## src/rtl/wb_pkg.sv

```systemverilog
// Shared types for the register-file writeback controller.
// Widths normally come from the project's defines.v; the fallbacks keep this slice self-contained.
`ifndef REG_FILE_ADDR_LEN
`define REG_FILE_ADDR_LEN 4
`endif
`ifndef REG_FILE_SIZE
`define REG_FILE_SIZE 32
`endif

package wb_pkg;
    localparam int NUM_REGS_DEF = 12;
    localparam int ADDR_W       = `REG_FILE_ADDR_LEN;
    localparam int DATA_W       = `REG_FILE_SIZE;

    typedef struct packed {
        logic [ADDR_W-1:0] dest;
        logic [DATA_W-1:0] val;
    } wb_entry_t;

    typedef enum logic [1:0] {
        WB_NONE,
        WB_MEM,
        WB_FIFO,
        WB_ALU
    } wb_src_e;
endpackage

```

## src/rtl/wb_fifo.sv

```systemverilog
// Small FIFO of pending ALU writeback entries; DEPTH must be a power of two.
module wb_fifo
    import wb_pkg::*;
#(
    parameter int DEPTH = 2
) (
    input  logic                     clk,
    input  logic                     rst,
    input  logic                     push,
    input  logic                     pop,
    input  wb_entry_t                din,
    output wb_entry_t                dout,
    output logic                     full,
    output logic                     empty,
    output logic [$clog2(DEPTH):0]   count
);
    localparam int PTR_W = $clog2(DEPTH);
    localparam logic [PTR_W:0] CNT_FULL = (PTR_W + 1)'(DEPTH);

    wb_entry_t        mem [DEPTH];
    logic [PTR_W-1:0] rd_ptr;
    logic [PTR_W-1:0] wr_ptr;
    logic             do_push;
    logic             do_pop;

    assign full    = (count == CNT_FULL);
    assign empty   = (count == '0);
    assign do_push = push && !full;
    assign do_pop  = pop && !empty;
    assign dout    = mem[rd_ptr];

    always_ff @(posedge clk) begin
        if (do_push) begin
            mem[wr_ptr] <= din;
        end
    end

    always_ff @(posedge clk or posedge rst) begin
        if (rst) begin
            rd_ptr <= '0;
            wr_ptr <= '0;
            count  <= '0;
        end else begin
            if (do_push) begin
                wr_ptr <= wr_ptr + 1'b1;
            end
            if (do_pop) begin
                rd_ptr <= rd_ptr + 1'b1;
            end
            case ({do_push, do_pop})
                2'b10:   count <= count + 1'b1;
                2'b01:   count <= count - 1'b1;
                default: count <= count;
            endcase
        end
    end
endmodule

```

## src/rtl/reg_writeback_ctrl.sv

```systemverilog
// Register-file write master: merges load and ALU results, one write per cycle, with a pending-write scoreboard.
// Build option WB_FWD_EN adds same-cycle forwarding of the commit candidate to the ID query ports.
module reg_writeback_ctrl
    import wb_pkg::*;
#(
    parameter int NUM_REGS   = NUM_REGS_DEF,
    parameter int FIFO_DEPTH = 2,
    parameter int CNT_W      = 2
) (
    input  logic              clk,
    input  logic              rst,
    input  logic              issueValid,
    input  logic [ADDR_W-1:0] issueDest,
    output logic              issueReady,
    input  logic              aluValid,
    input  logic [ADDR_W-1:0] aluDest,
    input  logic [DATA_W-1:0] aluVal,
    output logic              aluReady,
    input  logic              memValid,
    input  logic [ADDR_W-1:0] memDest,
    input  logic [DATA_W-1:0] memVal,
    output logic              writeEn,
    output logic [ADDR_W-1:0] dest,
    output logic [DATA_W-1:0] writeVal,
    input  logic [ADDR_W-1:0] query1,
    input  logic [ADDR_W-1:0] query2,
    output logic              busy1,
    output logic              busy2
`ifdef WB_FWD_EN
    ,
    output logic              fwd1Hit,
    output logic              fwd2Hit,
    output logic [DATA_W-1:0] fwd1Val,
    output logic [DATA_W-1:0] fwd2Val
`endif
);
    localparam logic [CNT_W-1:0] CNT_MAX = '1;

    // Handshakes: a transfer happens on a posedge where valid && ready; ready never depends on the
    // same port's valid, and an ALU producer must hold its payload stable until it is accepted.
    logic [CNT_W-1:0]          cnt [NUM_REGS];
    logic [NUM_REGS-1:0]       inc_vec;
    logic [NUM_REGS-1:0]       dec_vec;
    wb_src_e                   src;
    wb_entry_t                 cand;
    wb_entry_t                 fifo_dout;
    logic                      fifo_push;
    logic                      fifo_pop;
    logic                      fifo_full;
    logic                      fifo_empty;
    logic [$clog2(FIFO_DEPTH):0] fifo_level_unused;
    logic                      commit;
    logic                      issue_ok;

    function automatic logic in_range(input logic [ADDR_W-1:0] a);
        return 32'(a) < NUM_REGS;
    endfunction

    function automatic logic [CNT_W-1:0] cnt_of(input logic [ADDR_W-1:0] a);
        return in_range(a) ? cnt[a] : '0;
    endfunction

    always_comb begin
        src  = WB_NONE;
        cand = '0;
        if (memValid) begin
            src  = WB_MEM;
            cand = '{dest: memDest, val: memVal};
        end else if (!fifo_empty) begin
            src  = WB_FIFO;
            cand = fifo_dout;
        end else if (aluValid) begin
            src  = WB_ALU;
            cand = '{dest: aluDest, val: aluVal};
        end
    end

    // Out-of-range entries are still consumed, they just never reach the register file.
    assign commit    = (src != WB_NONE) && in_range(cand.dest);
    assign aluReady  = !fifo_full;
    assign fifo_push = aluValid && aluReady && (src != WB_ALU);
    assign fifo_pop  = (src == WB_FIFO);

    wb_fifo #(.DEPTH(FIFO_DEPTH)) u_fifo (
        .clk   (clk),
        .rst   (rst),
        .push  (fifo_push),
        .pop   (fifo_pop),
        .din   ('{dest: aluDest, val: aluVal}),
        .dout  (fifo_dout),
        .full  (fifo_full),
        .empty (fifo_empty),
        .count (fifo_level_unused)
    );

    always_ff @(posedge clk or posedge rst) begin
        if (rst) begin
            writeEn  <= 1'b0;
            dest     <= '0;
            writeVal <= '0;
        end else begin
            writeEn <= commit;
            if (commit) begin
                dest     <= cand.dest;
                writeVal <= cand.val;
            end
        end
    end

    assign issueReady = !in_range(issueDest) || (cnt_of(issueDest) != CNT_MAX)
                        || (commit && (cand.dest == issueDest));
    assign issue_ok   = issueValid && issueReady && in_range(issueDest);

    always_comb begin
        inc_vec = '0;
        dec_vec = '0;
        for (int i = 0; i < NUM_REGS; i++) begin
            inc_vec[i] = issue_ok && (issueDest == ADDR_W'(i));
            dec_vec[i] = commit && (cand.dest == ADDR_W'(i));
        end
    end

    // The decrement lands on the same edge that raises writeEn, so busy drops in step with the negedge write.
    always_ff @(posedge clk or posedge rst) begin
        if (rst) begin
            for (int i = 0; i < NUM_REGS; i++) begin
                cnt[i] <= '0;
            end
        end else begin
            for (int i = 0; i < NUM_REGS; i++) begin
                if (inc_vec[i] && !dec_vec[i]) begin
                    cnt[i] <= cnt[i] + 1'b1;
                end else if (dec_vec[i] && !inc_vec[i] && (cnt[i] != '0)) begin
                    cnt[i] <= cnt[i] - 1'b1;
                end
            end
        end
    end

`ifdef WB_FWD_EN
    assign fwd1Hit = commit && (cand.dest == query1) && (cnt_of(query1) == CNT_W'(1));
    assign fwd2Hit = commit && (cand.dest == query2) && (cnt_of(query2) == CNT_W'(1));
    assign fwd1Val = cand.val;
    assign fwd2Val = cand.val;
    assign busy1   = (cnt_of(query1) != '0) && !fwd1Hit;
    assign busy2   = (cnt_of(query2) != '0) && !fwd2Hit;
`else
    assign busy1   = (cnt_of(query1) != '0);
    assign busy2   = (cnt_of(query2) != '0);
`endif
endmodule
```

## config.mk

```make
export PLATFORM = ihp-sg13g2
export DESIGN_NAME = reg_writeback_ctrl
export DESIGN_NICKNAME = d
export VERILOG_FILES = /design/src/rtl/wb_pkg.sv /design/src/rtl/wb_fifo.sv /design/src/rtl/reg_writeback_ctrl.sv
export SDC_FILE = /design/constraint.sdc
export NUM_CORES = 1
export LEC_CHECK = 0
export BUFFER_PORTS_ARGS = -buffer_cell sg13g2_buf_2
export CAP_MARGIN = 40
export CELL_PAD_IN_SITES_DETAIL_PLACEMENT = 1
export CELL_PAD_IN_SITES_GLOBAL_PLACEMENT = 1
export CORE_MARGIN = 17
export CORE_UTILIZATION = 25
export DETAILED_ROUTE_END_ITERATION = 7
export PLACE_DENSITY = 0.45
export SLEW_MARGIN = 10
export SYNTH_ARGS = -nofsm -noshare
export SYNTH_HDL_FRONTEND = slang
export SYNTH_HIERARCHICAL = 1
export SYNTH_SLANG_ARGS = --single-unit
```

## constraint.sdc

```tcl
create_clock -name clk -period 2.55 [get_ports clk]
set_clock_uncertainty 0.15 [all_clocks]
set_input_delay 0.255 -clock clk [delete_from_list [all_inputs] [get_ports clk]]
set_output_delay 0.255 -clock clk [all_outputs]
set_load 0.03 [all_outputs]
```

## ihp-sg13g2_excerpts/config.mk

```make
# From ihp-sg13g2/config.mk (excerpt)
# The design's config.mk overrides what is set with ?=.
export DONT_USE_CELLS += \
sg13g2_lgcp_1 \
sg13g2_sighold \
sg13g2_slgcp_1 \
sg13g2_dfrbp_2
export CORE_MARGIN ?= 17.5
export PLACE_DENSITY ?= 0.65
export MIN_ROUTING_LAYER    ?= Metal2
export MAX_ROUTING_LAYER    ?= Metal5
```

## ihp-sg13g2_excerpts/tech.lef

```lef
# From ihp-sg13g2/lef/sg13g2_tech.lef (excerpt)
LAYER Metal2
  TYPE ROUTING ;
  DIRECTION VERTICAL ;
  PITCH 0.48 ;
  WIDTH 0.20 ;
END Metal2
LAYER Metal3
  TYPE ROUTING ;
  DIRECTION HORIZONTAL ;
  PITCH 0.42 ;
  WIDTH 0.20 ;
END Metal3
LAYER Metal4
  TYPE ROUTING ;
  DIRECTION VERTICAL ;
  PITCH 0.48 ;
  WIDTH 0.20 ;
END Metal4
LAYER Metal5
  TYPE ROUTING ;
  DIRECTION HORIZONTAL ;
  PITCH 0.42 ;
  WIDTH 0.20 ;
END Metal5
# From ihp-sg13g2/lef/sg13g2_stdcell.lef (excerpt)
SITE CoreSite
  CLASS CORE ;
  SIZE 0.48 BY 3.78 ;
END CoreSite
```

## ihp-sg13g2_excerpts/setRC.tcl

```tcl
# From ihp-sg13g2/setRC.tcl (excerpt)
# kohm/um and pF/um, for estimates until the routed wires are extracted.
set_layer_rc -layer Metal2 -resistance 2.53519E-03 -capacitance 1.69121E-04
set_layer_rc -layer Metal3 -resistance 1.54329E-03 -capacitance 1.82832E-04
set_layer_rc -layer Metal4 -resistance 6.31424E-04 -capacitance 1.66454E-04
set_layer_rc -layer Metal5 -resistance 6.84051E-04 -capacitance 8.57431E-05
set_wire_rc -signal -resistance 2.07259E-03 -capacitance 1.73072E-04
set_wire_rc -clock -resistance 2.48603E-03 -capacitance 1.44812E-04
```

## ihp-sg13g2_excerpts/cells.lib

```liberty
/* Excerpt of the cell library that the flow read, with its values unchanged. Cells: for some kinds
   of gate, the type with the most total area after synthesis (run 1). It also covers part of the
   worst setup path after synthesis (run 1). Delay tables are given for some arcs of that path, cut
   to the rows and columns near its slews and loads. Of an arc's conditions, only those that set its
   delay on the path are kept. Everything else is left out. */
/* ihp-sg13g2/lib/sg13g2_stdcell_typ_1p20V_25C.lib */
library (sg13g2_stdcell_typ_1p20V_25C) {
  delay_model : table_lookup;
  capacitive_load_unit (1,pf);
  leakage_power_unit : "1pW";
  time_unit : "1ns";
  voltage_unit : "1V";
  nom_temperature : 25;
  nom_voltage : 1.2;
  operating_conditions (sg13g2_stdcell_typ_1p20V_25C) {
    process : 1;
    temperature : 25;
    voltage : 1.2;
  }
  lu_table_template (TIMING_DELAY_7x7ds1) {
    variable_1 : input_net_transition;
    variable_2 : total_output_net_capacitance;
  }
  cell (sg13g2_a221oi_1) {
    area : 14.5152;
    pin (Y) {
      direction : "output";
      function : "!((A1*A2)+(B1*B2)+C1)";
      timing () {
        related_pin : "B1";
        timing_sense : negative_unate;
        timing_type : combinational;
        when : "(A1 * !A2 * B2 * !C1)";
        cell_rise (TIMING_DELAY_7x7ds1) {
          index_1 ("0.0186, 0.0966, 0.174");
          index_2 ("0.001, 0.0234");
          values ( \
            "0.0954356, 0.296232", \
            "0.122105, 0.32595", \
            "0.141586, 0.351917" \
          );
        }
      }
    }
    pin (A1) {
      direction : "input";
      capacitance : 0.00296655;
      rise_capacitance : 0.00294125;
      fall_capacitance : 0.00299185;
    }
    pin (A2) {
      direction : "input";
      capacitance : 0.00300247;
      rise_capacitance : 0.00305076;
      fall_capacitance : 0.00295419;
    }
    pin (B1) {
      direction : "input";
      capacitance : 0.00292453;
      rise_capacitance : 0.00291621;
      fall_capacitance : 0.00293285;
    }
    pin (B2) {
      direction : "input";
      capacitance : 0.00302059;
      rise_capacitance : 0.00308525;
      fall_capacitance : 0.00295594;
    }
    pin (C1) {
      direction : "input";
      capacitance : 0.0028559;
      rise_capacitance : 0.00293337;
      fall_capacitance : 0.00277843;
    }
  }
  cell (sg13g2_a22oi_1) {
    area : 10.8486;
    cell_leakage_power : 138.865;
    pin (Y) {
      direction : "output";
      function : "!((A1*A2)+(B1*B2))";
      timing () {
        related_pin : "A1";
        timing_sense : negative_unate;
        timing_type : combinational;
        when : "(A2 * B1)";
        cell_rise (TIMING_DELAY_7x7ds1) {
          index_1 ("0.0186, 0.0966");
          index_2 ("0.001, 0.0234");
          values ( \
            "0.0540753, 0.18555", \
            "0.082028, 0.218856" \
          );
        }
      }
      timing () {
        related_pin : "A2";
        timing_sense : negative_unate;
        timing_type : combinational;
        when : "(A1 * B1)";
        cell_fall (TIMING_DELAY_7x7ds1) {
          index_1 ("0.0186, 0.0966");
          index_2 ("0.001, 0.0234");
          values ( \
            "0.0483823, 0.143352", \
            "0.0785711, 0.180684" \
          );
        }
      }
    }
    pin (A1) {
      direction : "input";
      capacitance : 0.00310361;
      rise_capacitance : 0.00308057;
      fall_capacitance : 0.00312665;
    }
    pin (A2) {
      direction : "input";
      capacitance : 0.00309569;
      rise_capacitance : 0.00314706;
      fall_capacitance : 0.00304433;
    }
    pin (B1) {
      direction : "input";
      capacitance : 0.00303787;
      rise_capacitance : 0.00317505;
      fall_capacitance : 0.0029007;
    }
    pin (B2) {
      direction : "input";
      capacitance : 0.00301539;
      rise_capacitance : 0.00307879;
      fall_capacitance : 0.002952;
    }
  }
  cell (sg13g2_buf_2) {
    area : 9.072;
    pin (X) {
      direction : "output";
      function : "A";
      timing () {
        related_pin : "A";
        timing_sense : positive_unate;
        timing_type : combinational;
        cell_rise (TIMING_DELAY_7x7ds1) {
          index_1 ("0.0186, 0.0966, 0.174, 0.3294");
          index_2 ("0.001, 0.0468, 0.078");
          values ( \
            "0.0560683, 0.126202, 0.169967", \
            "0.0935084, 0.164723, 0.20844", \
            "0.117733, 0.190429, 0.234213", \
            "0.152792, 0.229717, 0.272788" \
          );
        }
      }
    }
    pin (A) {
      direction : "input";
      capacitance : 0.00261926;
      rise_capacitance : 0.002663;
      fall_capacitance : 0.00257552;
    }
  }
  cell (sg13g2_dfrbpq_1) {
    area : 48.9888;
    cell_leakage_power : 510.516;
    pin (Q) {
      direction : "output";
      function : "IQ";
      timing () {
        related_pin : "CLK";
        timing_sense : non_unate;
        timing_type : rising_edge;
        cell_rise (TIMING_DELAY_7x7ds1) {
          index_1 ("0.0186, 0.0966");
          index_2 ("0.001, 0.0234");
          values ( \
            "0.156312, 0.221556", \
            "0.193883, 0.259702" \
          );
        }
      }
    }
    pin (CLK) {
      direction : "input";
      capacitance : 0.00276968;
      rise_capacitance : 0.00296935;
      fall_capacitance : 0.00253673;
    }
    pin (D) {
      direction : "input";
      capacitance : 0.00141962;
      rise_capacitance : 0.00140953;
      fall_capacitance : 0.00142972;
    }
    pin (RESET_B) {
      direction : "input";
      capacitance : 0.00508666;
      rise_capacitance : 0.00509659;
      fall_capacitance : 0.00507838;
    }
    ff (IQ,IQN) {
      clear : "RESET_B'";
      clocked_on : "CLK";
      next_state : "D";
    }
  }
  cell (sg13g2_mux2_1) {
    area : 18.144;
    cell_leakage_power : 246.339;
    pin (X) {
      direction : "output";
      function : "(!S*A0)+(S*A1)";
      timing () {
        related_pin : "S";
        timing_sense : negative_unate;
        timing_type : combinational;
        when : "(A0 * !A1)";
        cell_fall (TIMING_DELAY_7x7ds1) {
          index_1 ("0.0966, 0.174, 0.3294");
          index_2 ("0.001, 0.0234, 0.039");
          values ( \
            "0.171992, 0.237997, 0.274246", \
            "0.193266, 0.259153, 0.295551", \
            "0.223782, 0.289763, 0.326061" \
          );
        }
      }
    }
    pin (A0) {
      direction : "input";
      capacitance : 0.00278055;
      rise_capacitance : 0.00282301;
      fall_capacitance : 0.00273808;
    }
    pin (A1) {
      direction : "input";
      capacitance : 0.00288461;
      rise_capacitance : 0.0029269;
      fall_capacitance : 0.00284232;
    }
    pin (S) {
      direction : "input";
      capacitance : 0.00505031;
      rise_capacitance : 0.00509659;
      fall_capacitance : 0.00500403;
    }
  }
  cell (sg13g2_nor2_2) {
    area : 10.8864;
    pin (Y) {
      direction : "output";
      function : "!(A+B)";
      timing () {
        related_pin : "B";
        timing_sense : negative_unate;
        timing_type : combinational;
        cell_rise (TIMING_DELAY_7x7ds1) {
          index_1 ("0.174, 0.3294");
          index_2 ("0.001, 0.0234");
          values ( \
            "0.062146, 0.161613", \
            "0.0767924, 0.204997" \
          );
        }
      }
    }
    pin (A) {
      direction : "input";
      capacitance : 0.00580332;
      rise_capacitance : 0.0057576;
      fall_capacitance : 0.00584904;
    }
    pin (B) {
      direction : "input";
      capacitance : 0.00560432;
      rise_capacitance : 0.00575112;
      fall_capacitance : 0.00545751;
    }
  }
  cell (sg13g2_o21ai_1) {
    area : 9.072;
    cell_leakage_power : 126.64;
    pin (Y) {
      direction : "output";
      function : "!((A1+A2)*B1)";
    }
    pin (A1) {
      direction : "input";
      capacitance : 0.00337155;
      rise_capacitance : 0.00346418;
      fall_capacitance : 0.00327892;
    }
    pin (A2) {
      direction : "input";
      capacitance : 0.0033406;
      rise_capacitance : 0.00352754;
      fall_capacitance : 0.00315366;
    }
    pin (B1) {
      direction : "input";
      capacitance : 0.00320963;
      rise_capacitance : 0.00329962;
      fall_capacitance : 0.00311964;
    }
  }
}
```

-- Word-level counts from Yosys, hierarchy flattened
Memory sizes are Yosys's and may differ from the RTL's.
Index checks and enable logic that the tools add are counted.
- register bits: 65
- word-level logic and storage cells: 259
- memory bits (writable): 72
- memories: 1
- bits of input ports: 89
- output and inout bits: 41
- memories (name ; depth ; width ; rd ports ; clocked after memory_dff ; wr ports ; line ; text):
    u_fifo.mem ; 2 ; 36 ; 1 ; 0 ; 1 ; wb_fifo.sv:20 ; wb_entry_t mem [DEPTH];
- add/subtract/negate cells: 28
- reductions and logical operators: 128
- bitwise gates (word level): 3
- magnitude comparators: 7
- mux-type cells: 45
- eq/ne operators: 29
- operators with widths (cell ; number):
    $mux 36 ; 3
    $mux 2 ; 36
    $logic_and 1x1->1 ; 68
    $reduce_bool 2->1 ; 28
    $eq 4x3->1 const B ; 8
    $eq 4x4->1 const B ; 8
    $logic_not 1->1 ; 27
    $add 2x1->2 const B ; 13
    $sub 2x1->2 const B ; 13
    $bmux 2 s4 ; 3
    $eq 4x2->1 const B ; 4
    $lt 4x4->1 const B ; 4
    $ge 5x5->1 const B ; 3
    $not 4->5 ; 3
    $eq 4x1->1 const B ; 2
    $logic_not 4->1 ; 2
    $eq 2x2->1 const B ; 3
    $eq 4x4->1 ; 1
    $ne 2x2->1 const B ; 2
    $pmux 2 s2 ; 1
    $add 1x1->1 const B ; 2
    $eq 2x1->1 const B ; 1
    $logic_not 2->1 ; 1
    $logic_or 1x1->1 ; 2
    $mux 1 ; 2

-- Longest topological paths before layout
Gate-level depths: netlist (run 1).
- depth in word-level cells: 16
- depth in mapped cells: 13

-- Cells and area by module
Netlist (run 1), hierarchy kept.
- modules (own cells, without submodules) (module ; sequential area each (um^2) ; area each (um^2) ; times used ; cells an instance):
    reg_writeback_ctrl ; 2988.3 ; 7776.4 ; 1 ; 504
    wb_fifo ; 3723.1 ; 6272.4 ; 1 ; 219

-- Least setup slack after synthesis (run 1)
Ideal clock, no wire load.
- kind: reg-to-reg
- start: register u_fifo.rd_ptr
- end: register cnt[6] (netlist bit)
- cell stages (with the launch flop): 11
- data arrival time: 1.652 ns
- setup time: 0.122 ns
- period minus slack after synthesis: 1.923 ns
- required time: 2.278 ns
- buffers on the path: 2
- slack: 0.627 ns
- cells stage by stage: dfrbpq_1 > buf_2 > buf_2 > mux2_1 > a22oi_1 > a22oi_1 > a221oi_1 > a22oi_1 > nor2_2 > mux2_1 > mux2_1
- RTL lines (item ; line ; text):
    start, declared ; wb_fifo.sv:21 ; logic [PTR_W-1:0] rd_ptr;
    start signal, assigned ; wb_fifo.sv:48 ; rd_ptr <= rd_ptr + 1'b1;
    end signal, assigned by index ; reg_writeback_ctrl.sv:132 ; cnt[i] <= cnt[i] + 1'b1;
    end signal, assigned by index ; reg_writeback_ctrl.sv:134 ; cnt[i] <= cnt[i] - 1'b1;
    end, declared ; reg_writeback_ctrl.sv:41 ; logic [CNT_W-1:0] cnt [NUM_REGS];

-- Worst setup path in the final report (run 1)
- start: register u_fifo.count[0]
- end: output issueReady
- longest elaborated chain between the ends: 7
- ends and longest elaborated chain (item ; line ; text):
    start, declared ; wb_fifo.sv:15 ; output logic [$clog2(DEPTH):0] count
    start signal, assigned ; wb_fifo.sv:51 ; 2'b10: count <= count + 1'b1;
    start signal, assigned ; wb_fifo.sv:52 ; 2'b01: count <= count - 1'b1;
    start signal, assigned ; wb_fifo.sv:53 ; default: count <= count;
    $logic_not 2->1 (*) ; wb_fifo.sv:27 ; assign empty = (count == '0);
    net fifo_empty ; reg_writeback_ctrl.sv:50 ; logic fifo_empty;
    $mux 36 / $mux 2 (equally long branches) ; reg_writeback_ctrl.sv:69 ; end else if (!fifo_empty) begin
    $mux 36 / $mux 2 (equally long branches) ; reg_writeback_ctrl.sv:66 ; if (memValid) begin
    $lt 4x4->1 / $reduce_bool 2->1 (equally long branches) ; reg_writeback_ctrl.sv:56, reg_writeback_ctrl.sv:79 ;
    $logic_and 1x1->1 ; reg_writeback_ctrl.sv:79 ; assign commit = (src != WB_NONE) && in_range(cand.dest);
    $logic_and 1x1->1 (*) ; reg_writeback_ctrl.sv:111 ; || (commit && (cand.dest == issueDest));
    $logic_or 1x1->1 (*) ; reg_writeback_ctrl.sv:111 ;
    end, declared ; reg_writeback_ctrl.sv:14 ; output logic issueReady,
Mark *: on every way through the listed nets, which the timed path passes. The rest lies on a longest branch.

-- Use of the excerpt's cells after synthesis (run 1)
- instances and area (cell ; number ; total area (um^2)):
    dfrbpq_1 ; 137 ; 6711.5
    mux2_1 ; 151 ; 2739.7
    a22oi_1 ; 51 ; 553.3
    o21ai_1 ; 54 ; 489.9
    buf_2 ; 11 ; 99.8
    a221oi_1 ; 4 ; 58.1
    nor2_2 ; 5 ; 54.4
    types not in the excerpt (32) ; 310 ; 3342.1
    total ; 723 ; 14048.8

-- Slew, load and delay along the worst setup path after synthesis (run 1)
Ideal clock, no wire load.
- kind: reg-to-reg
- clock arrival at the launching flip-flop: 0.0000 ns
- arcs (cell ; pins ; edges ; input transition (ns) ; fanout ; load (pF) ; arc delay (ns)):
    dfrbpq_1 ; CLK->Q ; rise->rise ; 0.0000 ; 1 ; 0.0027 ; 0.1522
    buf_2 ; A->X ; rise->rise ; 0.0235 ; 10 ; 0.0437 ; 0.1238
    buf_2 ; A->X ; rise->rise ; 0.0980 ; 10 ; 0.0510 ; 0.1710
    mux2_1 ; S->X ; rise->fall ; 0.1129 ; 3 ; 0.0090 ; 0.2000
    a22oi_1 ; A1->Y ; fall->rise ; 0.0522 ; 1 ; 0.0032 ; 0.0789
    a22oi_1 ; A2->Y ; rise->fall ; 0.0683 ; 1 ; 0.0029 ; 0.0762
    a221oi_1 ; B1->Y ; fall->rise ; 0.0765 ; 4 ; 0.0121 ; 0.2159
    a22oi_1 ; B2->Y ; rise->fall ; 0.2196 ; 4 ; 0.0218 ; 0.2131
    nor2_2 ; B->Y ; fall->rise ; 0.1776 ; 4 ; 0.0169 ; 0.1337
    mux2_1 ; S->X ; rise->fall ; 0.1123 ; 1 ; 0.0027 ; 0.1814
    mux2_1 ; A0->X ; fall->fall ; 0.0347 ; 1 ; 0.0014 ; 0.1052
- data arrival time: 1.6515 ns
- required time: 2.2781 ns
- slack: 0.6266 ns

==> results of run 1 <==
kinds of logic after synthesis:
group / after synthesis / share of synthesized area
buffers and inverters: 89 / 0.0739
DFF: 137 / 0.478
and+or+nand+nor: 177 / 0.115
muxes: 162 / 0.217
xor gates and xnor gates: 14 / 0.0145
AOI/OAI and AO/OA: 143 / 0.101
other: 1 / 0.000517
state kept, by name, summed over array words and instances (netlist names):
| register | cells |
|---|---|
| dest | 4 |
| u_fifo/count | 2 |
| writeVal | 32 |
| u_fifo/rd_ptr | 1 |
| writeEn | 1 |
| u_fifo/wr_ptr | 1 |
| u_fifo/mem | 72 |
| cnt | 24 |
worst max path at each step:
stage / from / end / slack (ns) / cells past startpoint
2_1_floorplan: u_fifo/rd_ptr / cnt[6] / 0.63 / 10
3_3_place_gp: issueDest[0] / cnt[10] / 0.37 / 9
3_5_place_dp: u_fifo/count[0] / cnt[10] / 0.30 / 10
4_1_cts: u_fifo/count[1] / issueReady / 0.11 / 10
5_1_grt: u_fifo/count[0] / issueReady / 0.03 / 10
6_report: u_fifo/count[0] / issueReady / 0.23 / 10
placed cells by master, fill, tap and decap left out, types with 9 or more instances in the layout:
master and count:
dfrbpq_1 137, a22oi_1 51, nand3_1 16, tiehi 72, buf_8 34, buf_1 64, inv_1 44, nand2b_1 11
a21oi_1 32, nor3_1 19, xnor2_1 9, nor2_1 21, nand2_1 52, o21ai_1 54, mux2_1 151, buf_2 137
buf_16 16, dlygate4sd3_1 59
timing repair:
action                                  in CTS  in global routing
hold buffers                                58                  1
endpoints found under the hold margin       92                  1
setup buffers                                1                  0
endpoints found under the setup margin       1                  1
resized for setup                            0                  1
worst max-delay path, cell delays in order, from the launching register on:
cell      delay (ns)
dfrbpq_1        0.23
nor2_1          0.15
buf_2           0.17
inv_8           0.04
buf_1           0.16
a221oi_1        0.19
a221oi_1        0.09
mux2_1          0.15
a22oi_1         0.16
nand2_1         0.10
buf_2           0.12
where the power goes:
group | internal (mW) | switching (mW)
sequential | 4.27 | 0.393
clock | 1.87 | 0.824
combinational | 1.58 | 1.47
total | 7.72 | 2.69
metrics by stage:
step,instances,setup slack [ns]
after global routing,1061,0.0316
after detailed placement,943,0.302
after CTS,1060,0.110
after global placement,943,0.367
after floorplan,794,0.627
final,1061,0.235
per-layer routing:
metal / vias up / share of wire
Metal1: 3289 / -
Metal2: 2860 / 0.53
Metal3: 11 / 0.47
Metal4: 0 / 0.0010
Metal5: - / 0
layout make-up:
cell class,instances,share of cell area
timing repair buffer,261,0.150
tie,72,0.0290
sequential,137,0.373
clock buffer,49,0.0836
multi-input combinational,496,0.350
inverter,37,0.0120
clock inverter,9,0.00272
==> results.md, run 1 <==
* Peak VDD IR at ~9800 µV
* Vias per cell at 5.81
* CTS Buf Count at about 50
* Worst Path Required at around 2.1 ns
* Ys flop type: dfrbpq_1
* Clock sinks at roughly 140
* WL Metal2 at 17900 µm
* R2R setup slack at between 0.3 and 0.4 ns
* #FFs+latches synth at ~140
* Endpoints failing hold at 0
* Distinct cells, synth at 39
* Synthesized area per cell at just under 20 µm²
* Final wirelength at around 34000 µm
* Critical path arrival at about 1.9 ns
* Root Driver: buf_8
* Die height at between 200 and 300 µm
* Share of the synthesized area in the top cell type at 0.478
* Fillcell total at between 3000 and 4000
* Setup violators final at 0
* Crit end category: output pin
* Global-route wire length before repair at between 50000 and 60000 µm
* Worst Hold Path Cells at 2
* Post-route cell area at approximately 18000 µm²
* Failing checks: max-fanout violations
* Area contributors post-synth: dfrbpq_1 (48%), mux2_1 (20%), a22oi_1 (3.9%)
* Min Tclk post-route at around 2.3 ns
* # diodes at 0
* DRC at 0
* Relative slew slack at 0.849
* Power Dens Cells at 578 nW/µm²
* Leakage power at roughly 2400 nW
* Area Growth Syn to Fin at 28.0%
* Crit Reg-Reg Startpoint: u_fifo/count[0]
* Reg area at around 6700 µm²
* Placer Congestion at 0.504
* Total of max-cap violations at 0
* Fin Hold WS at 0.0276 ns
* Largest net degree at the start of global routing at 17
* Crit path launch type: flop
* Max-slew violation count at 0
* Die width at ~270 µm
* Worst R2R End: cnt[8]
* RSZ-0062 raised after global routing: false
* Vias at between 6000 and 7000
* Status: finished with violations
* Finished Core Util at 0.324
* DRT antenna net count at 0
* Ratio of cells with drive above 1 in the final layout at 0.196
* Global route total overflow at 0
* Power, Total at 10.4 mW
* Initial antenna violation count at 0
* PortBufs at between 100 and 150
* Area leader, netlist: dfrbpq_1
* Wire length on Metal4 at around 34 µm
* GR peak layer: Metal2
* Vias in the first global route at 7063
* Metal3 wire len at 15900 µm
* Pre-Repair DR Iteration Count at 5
* Sequential fraction of the synthesis area at 0.478
* Worst min path class: in2reg
* Cell Area, Placed at about 15000 µm²
* Max-fanout violation count at 1
* Beginning of the worst hold path: aluDest[3]
* Wire length per cell at between 30 and 40 µm
* # nets final at 1143
* Tcrit/Tclk final at 0.908
* Netlist Area Pre-Place at between 10000 and 15000 µm²
* Metal4 usage at 0
* GR Layer Usage Metal3 at 0.105
* Initial Util at 0.253
* 1st-iter DRT viols at about 160
* Area of the multi-input gates at 6290 µm²
* I/O pin cnt at 130
* CTS tree: built
* Crit Path Class: reg2out
* Core box area at 55500 µm²
* Worst skew pair latency at 0.37 ns
* Most frequent cell after synthesis: mux2_1
* Synth Warn # at 4
* CP max FO at 7
* Post-DP HPWL at between 20000 and 30000 µm
* Clk buf depth at 3
* Max H-tree Level at 5
* Tap cells at 0
* Die area at 73500 µm²
* Hold endpoint: u_fifo/mem[1][35]
* Synth top cells by count: mux2_1 (151), dfrbpq_1 (137), o21ai_1 (54)
* Cell count after synthesis at roughly 720
* Reg2reg path depth at 11
* Max frequency at ~430 MHz
* Slew @ Worst Pin at about 0.38 ns
* Clock-pin slew on the worst setup and hold paths at roughly 0.02 ns
* Metal2 usage at 0.143
* Setup_tns at 0 ns
* Total GRT Usage at 0.0612
* Row count at 62
Note: power is estimated with default switching activity, not from simulation.
==> run 2: changes to the inputs <==
--- a/config.mk
+++ b/config.mk
@@ -12,7 +12,7 @@
 export CORE_MARGIN = 17
 export CORE_UTILIZATION = 25
 export DETAILED_ROUTE_END_ITERATION = 7
-export PLACE_DENSITY = 0.45
+export PLACE_DENSITY_LB_ADDON = 0.1
 export SLEW_MARGIN = 10
 export SYNTH_ARGS = -nofsm -noshare
 export SYNTH_HDL_FRONTEND = slang
==> run 2 against run 1 <==
  * Utilization increased by 0.18 points
  * Power about the same
  * Highest routed layer unchanged
  * Worst setup slack got worse by 0.051 ns
  * Combinational power about the same
  * Register-to-register slack got worse by 0.05 ns
  * Global-route usage about the same
  * Largest power group unchanged
  * Critical endpoint unchanged
  * The flow still finishes with violations (max-fanout violations)
  * Fmax decreased by 2.2%
  * Sequential cell count unchanged
  * Sequential power about the same
  * Clock-buffer cell count unchanged
==> results.md, run 2 (same netlist as run 1, synthesis figures left out) <==
* Min Tclk post-route at 2.37 ns (was 2.32 ns)
* Top Registers: u_fifo/mem (72), writeVal (32), cnt (24) (unchanged)
* CP Depth at 10 (unchanged)
* Number of flip-flops in the largest register at 72 (unchanged)
* Critical path's slowest cell: and2_1 (was dfrbpq_1)
* PortBufs at 129 (unchanged)
* DRT antenna net count at 0 (unchanged)
* Switching portion of total power at 0.258 (about the same)
* Most frequent cells in the layout: mux2_1 (151), buf_2 (142), dfrbpq_1 (137), tiehi (72), dlygate4sd3_1 (65) (was mux2_1 (151), dfrbpq_1 (137), buf_2 (137), tiehi (72), buf_1 (64))
* Most flop-heavy register: u_fifo/mem (unchanged)
* Max H-tree Level at 5 (unchanged)
* Critical path arrival at 1.96 ns (was 1.91 ns)
* Most common cell after layout, fill and taps aside: mux2_1 (unchanged)
* Cell Area, Placed at 15400 µm² (was 15500 µm²)
* Wire length on Metal4 at 185 µm (was 34 µm)
* CP top delay family: buffers and inverters (unchanged)
* Placement Setup Slack at 0.275 ns (was 0.302 ns)
* Worst Path Required at 2.14 ns (about the same)
* Switching Power at 2.69 mW (about the same)
* Crit end category: output pin (unchanged)
* Post-route cell area at 18100 µm² (was 18000 µm²)
* 1st-iter DRT viols at 214 (was 157)
* Critical Path End: issueReady (unchanged)
* RSZ-0062 raised after global routing: false (unchanged)
* Global-route wire length before repair at 51400 µm (was 51200 µm)
* Tap cells at 0 (unchanged)
* Placer Congestion at 0.516 (was 0.504)
* Area Growth Syn to Fin at 28.7% (was 28.0%)
* Final wirelength at 33800 µm (was 33900 µm)
* Clock sinks at 137 (unchanged)
* Logic pwr share at 0.293 (about the same)
* Die width at 271 µm (unchanged)
* Vias per cell at 5.77 (was 5.81)
* # diodes at 0 (unchanged)
* Crit Path Class: reg2out (unchanged)
* Max-fanout violation count at 1 (unchanged)
* Slew @ Worst Pin at 0.399 ns (was 0.379 ns)
* Core box area at 55500 µm² (unchanged)
* Setup_tns at 0 ns (unchanged)
* Reg2reg path depth at 12 (was 11)
* CTS tree: built (unchanged)
* Max frequency at 423 MHz (was 432 MHz)
* Tcrit/Tclk final at 0.928 (was 0.908)
* I/O pin cnt at 130 (unchanged)
* Root Driver: buf_8 (unchanged)
* Row count at 62 (unchanged)
* Max-slew violation count at 0 (unchanged)
* Initial antenna violation count at 0 (unchanged)
* Largest net degree at the start of global routing at 17 (unchanged)
* Int Pwr at 7.72 mW (about the same)
* DRC at 0 (unchanged)
* Critical path startpoint: u_fifo/count[1] (was u_fifo/count[0])
* Worst min path class: in2async (was in2reg)
* Peak VDD IR at 7690 µV (was 9830 µV)
* Worst skew pair latency at 0.38 ns (was 0.37 ns)
* Fin cells at 1065 (was 1061)
* WL Metal2 at 16800 µm (was 17900 µm)
* Vias in the first global route at 6981 (was 7063)
* Clock-pin slew on the worst setup and hold paths at 0.03 ns (was 0.02 ns)
* Reg power frac at 0.446 (was 0.448)
* Setup violators final at 0 (unchanged)
* Relative slew slack at 0.841 (was 0.849)
* Endpoints failing hold at 0 (unchanged)
* Most used cell, CP: a221oi_1
* Crit-path max cell delay at 0.24 ns (was 0.23 ns)
* Dpl cells at 938 (was 943)
* Total of max-cap violations at 0 (unchanged)
* Worst-path cell chain: nor2_1 > buf_1 > and2_1 > a221oi_1 > a221oi_1 > mux2_1 > a22oi_1 > buf_4 > nand2_1 > buf_2 (was nor2_1 > buf_2 > inv_8 > buf_1 > a221oi_1 > a221oi_1 > mux2_1 > a22oi_1 > nand2_1 > buf_2)
* Fin Hold WS at 0.0408 ns (was 0.0276 ns)
* Total GRT Usage at 0.0613 (was 0.0612)
* Metal3 wire len at 16800 µm (was 15900 µm)
* Ratio of cells with drive above 1 in the final layout at 0.202 (was 0.196)
* Global route total overflow at 0 (unchanged)
* Worst R2R End: cnt[12] (was cnt[8])
* Pre-Repair DR Iteration Count at 4 (was 5)
* Buffer and inverter count on the worst path at 3 (was 4)
* Failing checks: max-fanout violations (unchanged)
* # resized after CTS at 0 (unchanged)
* Final setup margin at 0.183 ns (was 0.235 ns)
* CTS Buf Count at 49 (unchanged)
* Initial Util at 0.253 (unchanged)
* Status: finished with violations (unchanged)
* Vias at 6145 (was 6160)
* Crit path launch type: flop (unchanged)
* Leakage power at 2380 nW (about the same)
* Post-DP HPWL at 25800 µm (was 26000 µm)
* Power Dens Cells at 576 nW/µm² (was 578 nW/µm²)
* CP max FO at 8 (was 7)
* R2R setup slack at 0.33 ns (was 0.38 ns)
* # nets final at 1147 (was 1143)
* Fillcell total at 3877 (was 3876)
* Wire length per cell at 31.7 µm (was 32.0 µm)
* Die area at 73500 µm² (unchanged)
* Die height at 271 µm (unchanged)
* Crit Reg-Reg Startpoint: u_fifo/count[1] (was u_fifo/count[0])
* Clock Power Share at 0.261 (was 0.259)
* Clk buf depth at 3 (unchanged)
## run 2: cell count changes in the layout (fill, tap and decap cells not counted), sizes merged
cell | before | now
dlygate4sd3 | 59 | 65
buf | 251 | 249
## run 2: how the worst min path moves through the flow
stage / end / slack (ns) / cells past startpoint
floorplan: u_fifo/wr_ptr / 0.13 / 1
global placement: u_fifo/wr_ptr / 0.15 / 1
detailed placement: u_fifo/wr_ptr / 0.15 / 1
CTS: writeVal[16] / 0.003 / 4
global route: writeVal[25] / 0.0005 / 4
finish: u_fifo/count[1] / 0.04 / 2
## run 2: repair_timing
item | in CTS | in global routing
setup buffers | 2 | 2
endpoints found under the hold margin | 95 | 6
setup endpoints to repair | 1 | 1
pin swaps | 1 | 1
hold buffers | 59 | 6
## run 2: power groups by stage
| stage | Sequential, mW | Combinational [mW] | Clock (mW) |
|---|---|---|---|
| 2_1_floorplan | 4.80 | 2.17 | 0 |
| 3_3_place_gp | 4.68 | 3.04 | 0 |
| 3_5_place_dp | 4.69 | 3.03 | 0 |
| 4_1_cts | 4.67 | 3.11 | 2.78 |
| 5_1_grt | 4.75 | 3.36 | 2.90 |
| 6_report | 4.64 | 3.05 | 2.72 |
## run 2: stage by stage
step / util / total power, mW
finish: 0.326 / 10.4
global route: 0.326 / 11.0
CTS: 0.324 / 10.6
detailed placement: 0.278 / 7.72
global placement: 0.278 / 7.72
floorplan: - / 6.97
## run 2: final cells by class
class / count / area, µm² / area share
Multi-Input combinational cell: 496 / 6290 / 0.348
Inverter: 37 / 216 / 0.0119
Timing Repair Buffer: 265 / 2790 / 0.154
Clock buffer: 49 / 1500 / 0.0831
Clock inverter: 9 / 49.0 / 0.00271
Tie cell: 72 / 523 / 0.0289
Sequential cell: 137 / 6710 / 0.371
## run 2: layer usage
metal   vias up  share of wire  GRT usage
Metal5        -              0          0
Metal4        0         0.0055   0.000350
Metal3       24           0.50      0.111
Metal2     2819           0.50      0.136
Metal1     3302              -          -
==> run 3: changes to the inputs <==
--- a/config.mk
+++ b/config.mk
@@ -5,6 +5,7 @@
 export SDC_FILE = /design/constraint.sdc
 export NUM_CORES = 1
 export LEC_CHECK = 0
+export ABC_AREA = 1
 export BUFFER_PORTS_ARGS = -buffer_cell sg13g2_buf_2
 export CAP_MARGIN = 40
 export CELL_PAD_IN_SITES_DETAIL_PLACEMENT = 1
==> run 3 against run 2 <==
  * The run still ends with max-fanout violations unresolved
  * Wire length grew 17%
  * Via count increased by 22%
  * Global-route usage increased by 0.76 points
  * First-iteration DRC count up 10%
  * Die area up 5.7%
  * Critical endpoint unchanged
==> results.md, run 3 <==
* Pre-Repair DR Iteration Count at 6 (was 4)
* Die height at 279 µm (was 271 µm)
* Buffer and inverter count on the worst path at 1 (was 3)
* Distinct cells, synth at 29 (was 39)
* # resized after CTS at 0 (unchanged)
* Clock-pin slew on the worst setup and hold paths at 0.03 ns (about the same)
* Largest net degree at the start of global routing at 17 (unchanged)
* DRT antenna net count at 0 (unchanged)
* Most frequent cells in the layout: nand2_1 (179), dfrbpq_1 (137), buf_2 (132), nand2_2 (124), buf_1 (89) (was mux2_1 (151), buf_2 (142), dfrbpq_1 (137), tiehi (72), dlygate4sd3_1 (65))
* Clock sinks at 137 (unchanged)
* Most common cell after layout, fill and taps aside: nand2_1 (was mux2_1)
* Die area at 77700 µm² (was 73500 µm²)
* Core box area at 59100 µm² (was 55500 µm²)
* Peak VDD IR at 31500 µV (was 7690 µV)
* Vias at 7472 (was 6145)
* Area of the multi-input gates at 6910 µm² (was 6290 µm²)
* Min Tclk post-route at 2.21 ns (was 2.37 ns)
* Status: finished with violations (unchanged)
* Reg area at 6710 µm² (unchanged)
* Setup violators final at 0 (unchanged)
* PortBufs at 129 (unchanged)
* Fillcell total at 4334 (was 3877)
* Wire length per cell at 30.2 µm (was 31.7 µm)
* Worst-path cell chain: nor2_1 > nand2_1 > nor2b_2 > nand2_1 > nand2_2 > nand2_1 > nand2_1 > nor2_2 > nand2_1 > nand2_2 > buf_2 (was nor2_1 > buf_1 > and2_1 > a221oi_1 > a221oi_1 > mux2_1 > a22oi_1 > buf_4 > nand2_1 > buf_2)
* Synth Warn # at 4 (unchanged)
* Most flop-heavy register: u_fifo/mem (unchanged)
* I/O pin cnt at 130 (unchanged)
* Crit end category: output pin (unchanged)
* Post-DP HPWL at 31100 µm (was 25800 µm)
* Worst Path Required at 2.14 ns (about the same)
* Leakage power at 2520 nW (was 2380 nW)
* Ratio of cells with drive above 1 in the final layout at 0.244 (was 0.202)
* Power Dens Cells at 567 nW/µm² (was 576 nW/µm²)
* 1st-iter DRT viols at 236 (was 214)
* Row count at 64 (was 62)
* Int Pwr at 7.46 mW (was 7.72 mW)
* Failing checks: max-fanout violations (unchanged)
* # nets final at 1395 (was 1147)
* Root Driver: buf_8 (unchanged)
* RSZ-0062 raised after global routing: false (unchanged)
* Area Growth Syn to Fin at 25.4% (was 28.7%)
* CTS Buf Count at 49 (unchanged)
* Max-slew violation count at 0 (unchanged)
* Die width at 279 µm (was 271 µm)
* Max-fanout violation count at 1 (unchanged)
* Cell Area, Placed at 16400 µm² (was 15400 µm²)
* Crit path launch type: flop (unchanged)
* DRC at 0 (unchanged)
* Vias per cell at 5.69 (was 5.77)
* # diodes at 0 (unchanged)
* Slew @ Worst Pin at 0.363 ns (was 0.399 ns)
* Total of max-cap violations at 0 (unchanged)
* Crit Path Class: reg2out (unchanged)
* Placer Congestion at 0.513 (was 0.516)
* Vias in the first global route at 8363 (was 6981)
* Initial Util at 0.253 (about the same)
* Most frequent cell after synthesis: nand2_1 (was mux2_1)
* Total GRT Usage at 0.0689 (was 0.0613)
* Global-route wire length before repair at 60800 µm (was 51400 µm)
* Crit-path max cell delay at 0.21 ns (was 0.24 ns)
* Endpoints failing hold at 0 (unchanged)
* CP top delay family: simple AND/OR/NAND/NOR gates (was buffers and inverters)
* Reg power frac at 0.445 (was 0.446)
* Switching portion of total power at 0.298 (was 0.258)
* Setup_tns at 0 ns (unchanged)
* R2R setup slack at 0.43 ns (was 0.33 ns)
* Worst skew pair latency at 0.38 ns (about the same)
* Ys flop type: dfrbpq_1 (unchanged)
* #FFs+latches synth at 137 (unchanged)
* Netlist Area Pre-Place at 15000 µm² (was 14100 µm²)
* Critical path arrival at 1.80 ns (was 1.96 ns)
* Top Registers: u_fifo/mem (72), writeVal (32), cnt (24) (unchanged)
* Critical path's slowest cell: dfrbpq_1 (was and2_1)
* Number of flip-flops in the largest register at 72 (unchanged)
* Sequential fraction of the synthesis area at 0.448 (was 0.478)
* Area contributors post-synth: dfrbpq_1 (45%), nand2_2 (9.0%), nand2_1 (8.7%) (was dfrbpq_1 (48%), mux2_1 (20%), a22oi_1 (3.9%))
* Tcrit/Tclk final at 0.866 (was 0.928)
* Relative slew slack at 0.855 (was 0.841)
* Cell count after synthesis at 973 (was 723)
* CP max FO at 8 (unchanged)
* Postcts setup bufs at 0 (was 2)
* Logic pwr share at 0.300 (was 0.293)
* Synth top cells by count: nand2_1 (179), dfrbpq_1 (137), nand2_2 (124) (was mux2_1 (151), dfrbpq_1 (137), o21ai_1 (54))
* Tap cells at 0 (unchanged)
* Synthesized area per cell at 15.4 µm² (was 19.4 µm²)
* Max frequency at 453 MHz (was 423 MHz)
* Hold Buf Count CTS at 50 (was 59)
* Clk buf depth at 3 (unchanged)
* Global route total overflow at 0 (unchanged)
* Post-route cell area at 18800 µm² (was 18100 µm²)
* Most used cell, CP: nand2_1 (was a221oi_1)
* Final wirelength at 39700 µm (was 33800 µm)
* Fin Hold WS at 0.0207 ns (was 0.0408 ns)
* Share of the synthesized area in the top cell type at 0.448 (was 0.478)
* Area leader, netlist: dfrbpq_1 (unchanged)
* CTS tree: built (unchanged)
* Initial antenna violation count at 0 (unchanged)
* Worst min path class: in2reg (was in2async)
* Switching Power at 3.17 mW (was 2.69 mW)
* Max H-tree Level at 5 (unchanged)
* Clock Power Share at 0.255 (was 0.261)
* Power, Total at 10.6 mW (was 10.4 mW)
run 3: path summary, 6_finish.rpt:
kind	from	to	cells after the start
worst max-delay path	u_fifo/count[1]	issueReady	11
worst min-delay path	memVal[25]	writeVal[25]	4
worst max register to register	u_fifo/count[1]	writeVal[30]	12
worst min register to register	u_fifo/mem[1][19]	u_fifo/mem[1][19]	2
max in group asynchronous	rst	cnt[2]	4
min in group asynchronous	rst	u_fifo/count[1]	2
run 3: cells by family (layout without fill, tap and decap cells):
| kind of cell | count (synthesis) | after routing | synth area share |
|---|---|---|---|
| AO/OA/AOI/OAI | 140 | 140 | 0.0984 |
| XOR/XNOR | 3 | 3 | 0.00291 |
| buffers and inverters | 130 | 399 | 0.0892 |
| flip-flops | 137 | 137 | 0.448 |
| multiplexers | 36 | 36 | 0.0436 |
| other | 1 | 72 | 0.000485 |
| AND/OR/NAND/NOR | 526 | 526 | 0.317 |
run 3: per-stage QoR:
stage,worst slack [ns],utilization,std cells
detailed placement,0.294,0.277,1205
global placement,0.403,0.277,1205
CTS,0.279,0.318,1313
floorplan,0.765,-,1044
global route,0.104,0.318,1313
finish,0.342,0.318,1313
run 3: final cells by class:
class                   count  share of cell area
flip-flops and latches    137               0.358
clock inverters             9             0.00261
repair buffers            272               0.143
inverters                  69              0.0209
tie cells                  72              0.0278
multi-input cells         705               0.368
clock buffers              49              0.0802
run 3: layer usage:
| layer | routed length (µm) | track usage | up-vias |
|---|---|---|---|
| Metal1 | - | - | 4012 |
| Metal2 | 20600 | 0.159 | 3422 |
| Metal3 | 18800 | 0.120 | 38 |
| Metal4 | 309 | 0 | 0 |
| Metal5 | 0 | 0 | - |
run 3: power by group through the flow:
stage          Combinational [mW]  Sequential, mW  Clock (mW)
2_1_floorplan                2.20            4.91           0
3_3_place_gp                 3.19            4.77           0
3_5_place_dp                 3.19            4.78           0
4_1_cts                      3.26            4.76        2.77
5_1_grt                      3.57            4.84        2.88
6_report                     3.19            4.74        2.71
run 3: worst reg2reg max path, stage delays in order (launching register included):
cell and delay, ns:
dfrbpq_1 0.21, nor2_1 0.17, nand2_1 0.11, nor2b_2 0.12
nand2_1 0.11, nand2_2 0.08, nand2_1 0.07, nand2_1 0.16
buf_1 0.23, buf_1 0.23, buf_1 0.21, a21oi_1 0.07
a21o_1 0.11
